File: src/rtl/hazard_scheduler_if.sv
// D-stage operand/destination descriptors in, stall/bubble and MDU status out.
// The decoder side holds the master modport; the scheduler holds the slave.
interface hazard_scheduler_if;
    logic [4:0] d_rs;
    logic [4:0] d_rt;
    logic [1:0] d_tuse_rs;
    logic [1:0] d_tuse_rt;
    logic [4:0] d_wa;
    logic [1:0] d_tnew;
    logic       d_md_use;
    logic       d_md_start;
    logic       d_md_div;
    logic       stall;
    logic       flush_e;
    logic       mdu_busy;
    logic [3:0] mdu_cnt;

    modport master (
        output d_rs, d_rt, d_tuse_rs, d_tuse_rt, d_wa, d_tnew,
        output d_md_use, d_md_start, d_md_div,
        input  stall, flush_e, mdu_busy, mdu_cnt
    );

    modport slave (
        input  d_rs, d_rt, d_tuse_rs, d_tuse_rt, d_wa, d_tnew,
        input  d_md_use, d_md_start, d_md_div,
        output stall, flush_e, mdu_busy, mdu_cnt
    );
endinterface

File: src/rtl/hazard_scheduler.sv
// Tnew/Tuse hazard detector with an E/M shadow scoreboard and a multi-cycle MDU
// busy counter; drives the PC/F-D freeze and the D/E bubble.
module hazard_scheduler #(
    parameter int unsigned MULT_CYCLES = 5,
    parameter int unsigned DIV_CYCLES  = 10
) (
    input logic               clk,
    input logic               rst_n,
    hazard_scheduler_if.slave hz
);
    localparam logic [3:0] MultLoad = 4'(MULT_CYCLES);
    localparam logic [3:0] DivLoad  = 4'(DIV_CYCLES);

    logic [4:0] e_wa_q;
    logic [1:0] e_tnew_q;
    logic       e_md_start_q;
    logic       e_md_div_q;
    logic [4:0] m_wa_q;
    logic [1:0] m_tnew_q;
    logic [3:0] cnt_q;

    logic rs_haz;
    logic rt_haz;
    logic md_haz;
    logic busy;
    logic stall_int;

    always_comb begin
        rs_haz = 1'b0;
        rt_haz = 1'b0;
        // Register 0 and unread operands (tuse 3) never hazard.
        if (hz.d_rs != 5'd0 && hz.d_tuse_rs != 2'd3) begin
            rs_haz = (e_wa_q == hz.d_rs && e_tnew_q > hz.d_tuse_rs) ||
                     (m_wa_q == hz.d_rs && m_tnew_q > hz.d_tuse_rs);
        end
        if (hz.d_rt != 5'd0 && hz.d_tuse_rt != 2'd3) begin
            rt_haz = (e_wa_q == hz.d_rt && e_tnew_q > hz.d_tuse_rt) ||
                     (m_wa_q == hz.d_rt && m_tnew_q > hz.d_tuse_rt);
        end
        busy      = (cnt_q != 4'd0) || e_md_start_q;
        md_haz    = hz.d_md_use && busy;
        stall_int = rs_haz || rt_haz || md_haz;
    end

    assign hz.stall    = stall_int;
    assign hz.flush_e  = stall_int;
    assign hz.mdu_busy = busy;
    assign hz.mdu_cnt  = cnt_q;

    always_ff @(posedge clk or negedge rst_n) begin
        if (!rst_n) begin
            e_wa_q       <= 5'd0;
            e_tnew_q     <= 2'd0;
            e_md_start_q <= 1'b0;
            e_md_div_q   <= 1'b0;
            m_wa_q       <= 5'd0;
            m_tnew_q     <= 2'd0;
            cnt_q        <= 4'd0;
        end else begin
            if (stall_int) begin
                e_wa_q       <= 5'd0;
                e_tnew_q     <= 2'd0;
                e_md_start_q <= 1'b0;
                e_md_div_q   <= 1'b0;
            end else begin
                e_wa_q       <= hz.d_wa;
                e_tnew_q     <= hz.d_tnew;
                e_md_start_q <= hz.d_md_start;
                e_md_div_q   <= hz.d_md_div;
            end
            m_wa_q   <= e_wa_q;
            m_tnew_q <= (e_tnew_q == 2'd0) ? 2'd0 : e_tnew_q - 2'd1;
            if (e_md_start_q) begin
                cnt_q <= e_md_div_q ? DivLoad : MultLoad;
            end else if (cnt_q != 4'd0) begin
                cnt_q <= cnt_q - 4'd1;
            end
        end
    end
endmodule

File: src/flat_wrapper.sv
// flat-port wrapper written by rule: the top's interface ports become plain ports
module hazard_scheduler_flat 
#(
    parameter int unsigned MULT_CYCLES = 5,
    parameter int unsigned DIV_CYCLES  = 10
)
  (clk, rst_n, hz_d_rs, hz_d_rt, hz_d_tuse_rs, hz_d_tuse_rt, hz_d_wa, hz_d_tnew, hz_d_md_use, hz_d_md_start, hz_d_md_div, hz_stall, hz_flush_e, hz_mdu_busy, hz_mdu_cnt);
  hazard_scheduler_if hz_i ();
  input logic clk;
  input logic rst_n;
  input wire logic [$bits(hz_i.d_rs)-1:0] hz_d_rs;
  input wire logic [$bits(hz_i.d_rt)-1:0] hz_d_rt;
  input wire logic [$bits(hz_i.d_tuse_rs)-1:0] hz_d_tuse_rs;
  input wire logic [$bits(hz_i.d_tuse_rt)-1:0] hz_d_tuse_rt;
  input wire logic [$bits(hz_i.d_wa)-1:0] hz_d_wa;
  input wire logic [$bits(hz_i.d_tnew)-1:0] hz_d_tnew;
  input wire logic [$bits(hz_i.d_md_use)-1:0] hz_d_md_use;
  input wire logic [$bits(hz_i.d_md_start)-1:0] hz_d_md_start;
  input wire logic [$bits(hz_i.d_md_div)-1:0] hz_d_md_div;
  output wire logic [$bits(hz_i.stall)-1:0] hz_stall;
  output wire logic [$bits(hz_i.flush_e)-1:0] hz_flush_e;
  output wire logic [$bits(hz_i.mdu_busy)-1:0] hz_mdu_busy;
  output wire logic [$bits(hz_i.mdu_cnt)-1:0] hz_mdu_cnt;
  assign hz_i.d_rs = hz_d_rs;
  assign hz_i.d_rt = hz_d_rt;
  assign hz_i.d_tuse_rs = hz_d_tuse_rs;
  assign hz_i.d_tuse_rt = hz_d_tuse_rt;
  assign hz_i.d_wa = hz_d_wa;
  assign hz_i.d_tnew = hz_d_tnew;
  assign hz_i.d_md_use = hz_d_md_use;
  assign hz_i.d_md_start = hz_d_md_start;
  assign hz_i.d_md_div = hz_d_md_div;
  assign hz_stall = hz_i.stall;
  assign hz_flush_e = hz_i.flush_e;
  assign hz_mdu_busy = hz_i.mdu_busy;
  assign hz_mdu_cnt = hz_i.mdu_cnt;
  hazard_scheduler #(.MULT_CYCLES(MULT_CYCLES), .DIV_CYCLES(DIV_CYCLES)) u_core (.clk(clk), .rst_n(rst_n), .hz(hz_i));
endmodule
File: config.mk
export PLATFORM = asap7
export DESIGN_NAME = hazard_scheduler_flat
export DESIGN_NICKNAME = d
export VERILOG_FILES = /design/src/rtl/hazard_scheduler_if.sv /design/src/rtl/hazard_scheduler.sv /design/src/flat_wrapper.sv
export SDC_FILE = /design/constraint.sdc
export NUM_CORES = 1
export LEC_CHECK = 0
export CAP_MARGIN = 20
export CORE_MARGIN = 1.2
export CORE_UTILIZATION = 55
export CORNER = TC
export CTS_CLUSTER_DIAMETER = 50
export DETAILED_ROUTE_END_ITERATION = 10
export DONT_BUFFER_PORTS = 1
export PLACE_DENSITY = 0.73
export SETUP_SLACK_MARGIN = 2.0
export SLEW_MARGIN = 20
export SYNTH_ARGS = -nofsm -noshare
export SYNTH_HDL_FRONTEND = slang
export SYNTH_SLANG_ARGS = --single-unit
File: constraint.sdc
# times in ps, capacitances in fF
create_clock -name clk -period 400 [get_ports clk]
set_input_delay 80 -clock clk [delete_from_list [all_inputs] [get_ports clk]]
set_output_delay 80 -clock clk [all_outputs]
set_load 5 [all_outputs]
==> run_results.csv <==
group,metric,value,unit
route,wl_m3,166,µm
timing,skew,4.33,ps
clock_tree,root_buffer,"BUFx2",
floorplan,core,30.9,µm²
place,port_buffers,0,
global_routing,grt_pass1_wl,563,µm
timing,worst-slew-pin-transition,94.8,ps
timing,max_freq,2710,MHz
power,power_density,8920,nW/µm²
yosys,synth_seq_cells,20,
yosys,yosys.cell_types.count,30,
global_routing,grt_max_degree,21,
yosys,synthArstFlopShare,100,%
timing,whs,4.27,ps
cells_and_area,multi_input_area,9.99,µm²
route,drt-initial-drc-count,45,
route,dr.pass1.iters,3,
route,wl_per_cell,1.94,µm
timing,rsz0062_at_grt,"false",
clock_tree,cts.path.max_buffers,2,
route,wl_m4,45,µm
clock_tree,cts_tree,"built",
timing,setup_tns,0,ps
route,viasPerCell,6.71,
floorplan,num_rows,20,
setup_path,cp-end-kind,"output pin",
floorplan,die_h,8.22,µm
power,peakVddDrop,4190,µV
yosys,ys_warn_count,1,
run,drv_cap,0,
setup_path,endpoint,"hz_stall",
place,gp_congestion,0.532,
cells_and_area,seq_area,7.58,µm²
place,dp_hpwl,288,µm
yosys,syn_inst,115,
cells_and_area,layout-drive-gt1-share,26.3,%
route,m2Wirelength,114,µm
global_routing,overflow,0,
yosys,yosys.cell_count.top_type,"DFFASRHQNx1",
route,ant_nets,0,
timing,finalHoldViolCount,0,
timing,relSlewSlack,70.4,%
setup_path,crit_fanout,3,
yosys,avgSynthCellArea,0.162,µm²
clock_tree,clock-sinks,20,
floorplan,io_pins,33,
setup_path,critical_path_class,"flip-flop to output pin",
setup_path,start_kind,"flip-flop",
clock_tree,postCtsSetupBuffers,0,
power,finalPower,0.186,mW
route,wl,344,µm
floorplan,die_w,8.22,µm
clock_tree,clk_latency,46,ps
yosys,synth_commonest_cells,"20 x DFFASRHQNx1, 15 x INVx1, 11 x NAND2x1, 9 x AOI221x1, 9 x XOR2x2",
yosys,synth_flop_cell,"DFFASRHQNx1",
setup_path,r2r_slack,145,ps
route,vias,1188,
timing,finalCritPeriodShare,92.4,%
floorplan,dieArea,67.5,µm²
timing,slew_violations,0,
yosys,ys_seq_area_share,40.8,%
yosys,syn_area,18.6,µm²
clock_tree,postCtsResizedCells,0,
outcome,run_status,"finished, final reports clean",
min_path,hp-class,"primary input to asynchronous set/reset pin",
setup_path,reg2regPathDepth,5,
timing,setup_viol,0,
setup_path,r2r_end,"u_core.e_tnew_q[0]",
cells_and_area,finalInstanceArea,20.8,µm²
clock_tree,htreeDepth,1,
clock_tree,clk_pin_slew_worst_paths,33,ps
clock_tree,hold_buffers,0,
power,power.leakage,11.4,nW
cells_and_area,diodes,0,
setup_path,regToRegStartpoint,"u_core.e_wa_q[2]",
setup_path,cp.arrival,290,ps
floorplan,initial_core_util,60.2,%
timing,post-route-min-period,370,ps
cells_and_area,n_fill_cell,164,
route,drc,0,
setup_path,crit_required,320,ps
yosys,yosysTopAreaCell,"DFFASRHQNx1",
cells_and_area,nNetsFinal,164,
yosys,synth_top_area_share,40.8,%
place,placed_cell_area,20.4,µm²
yosys,synth.area.top_cells,"DFFASRHQNx1 41%, AOI221x1 9.9%, XOR2x2 7.8%",
setup_path,critPathLaunch,"u_core.e_wa_q[2]",
global_routing,grt_pass1_vias,1138,
global_routing,grtUsageTotal,6.58,%
cells_and_area,areaGrowthSynthToFinish,12.0,%
clock_tree,numCtsBuffers,3,
==> sequential cells by signal, summed over array words and instances, names as in the netlist <==
name	flops
u_core.m_tnew_q	2
u_core.e_wa_q	5
u_core.hz.mdu_cnt	4
u_core.e_md_start_q	1
u_core.e_md_div_q	1
u_core.m_wa_q	5
u_core.e_tnew_q	2
==> logic make-up (layout without fill, tap and decap cells) <==
group                    Yosys count  in the layout  share of synthesized area [%]
XOR/XNOR                          19             19                           16.5
AND/OR/NAND/NOR                   28             28                           14.5
other                              1             20                          0.235
buffers and inverters             18             21                           5.33
flip-flops                        20             20                           40.8
AO/OA/AOI/OAI                     28             28                           21.9
adder cells (fa/ha/maj)            1              1                          0.705
==> area by class of cell <==
class                   count  area share [%]
well taps                  40            5.60
flip-flops and latches     20            36.4
multi-input cells          76            47.9
clock buffers               4            1.89
repair buffers              2           0.840
tie cells                  20            4.20
inverters                  15            3.15
==> layer usage <==
layer  vias to the layer above  share of wire, %  track usage, %
M1                         429                 -               -
M2                         649                33            13.4
M3                          92                48            13.5
M4                          18                13            3.41
M5                           0               4.9            1.96
M6                           0                 0               0
M7                           -                 0               0
==> report_power, final <==
group          leakage [nW]  total [mW]  internal [mW]  switching (mW)
combinational          7.71      0.0742         0.0341          0.0401
sequential             3.28      0.0783         0.0628          0.0155
clock                 0.443      0.0333         0.0161          0.0172
==> critical path, cell delays in order (launching register included) <==
cell,delay (ps)
DFFASRHQNx1,79
XOR2x2,42
AND5x1,40
AO22x1,30
AO222x2,51
==> per-stage QoR <==
stage | util, % | worst slack [ps] | std cells
after detailed placement | 66.1 | 70.4 | 173
after global placement | 66.1 | 72.1 | 173
final | 67.4 | 30.5 | 177
after global routing | 67.4 | 21.7 | 177
after floorplan | - | 27.8 | 134
after CTS | 67.4 | 29.9 | 177
==> cell usage in the layout (no fill, tap or decap), types with 2 or more instances in the layout <==
cell type / n
TIEHIx1: 20
INVx1: 15
XNOR2x2: 8
BUFx3: 2
DFFASRHQNx1: 20
OAI22x1: 2
AND5x1: 3
OR3x1: 4
XNOR2x1: 2
OR5x1: 4
OA21x2: 7
OAI21x1: 2
BUFx2: 3
AOI21x1: 3
AOI221x1: 9
XOR2x2: 9
NAND2x1: 11
==> worst min path at each step <==
stage | slack, ps | endpoint | from
after floorplan | 59 | u_core.e_md_div_q | rst_n
after global placement | 59 | u_core.hz.mdu_cnt[0] | rst_n
after detailed placement | 59 | u_core.hz.mdu_cnt[0] | rst_n
after CTS | 5 | u_core.m_wa_q[2] | rst_n
after global routing | 0.7 | u_core.m_wa_q[1] | rst_n
final | 4 | u_core.m_wa_q[2] | rst_n
No activity file was read; power rests on OpenSTA's default activity.
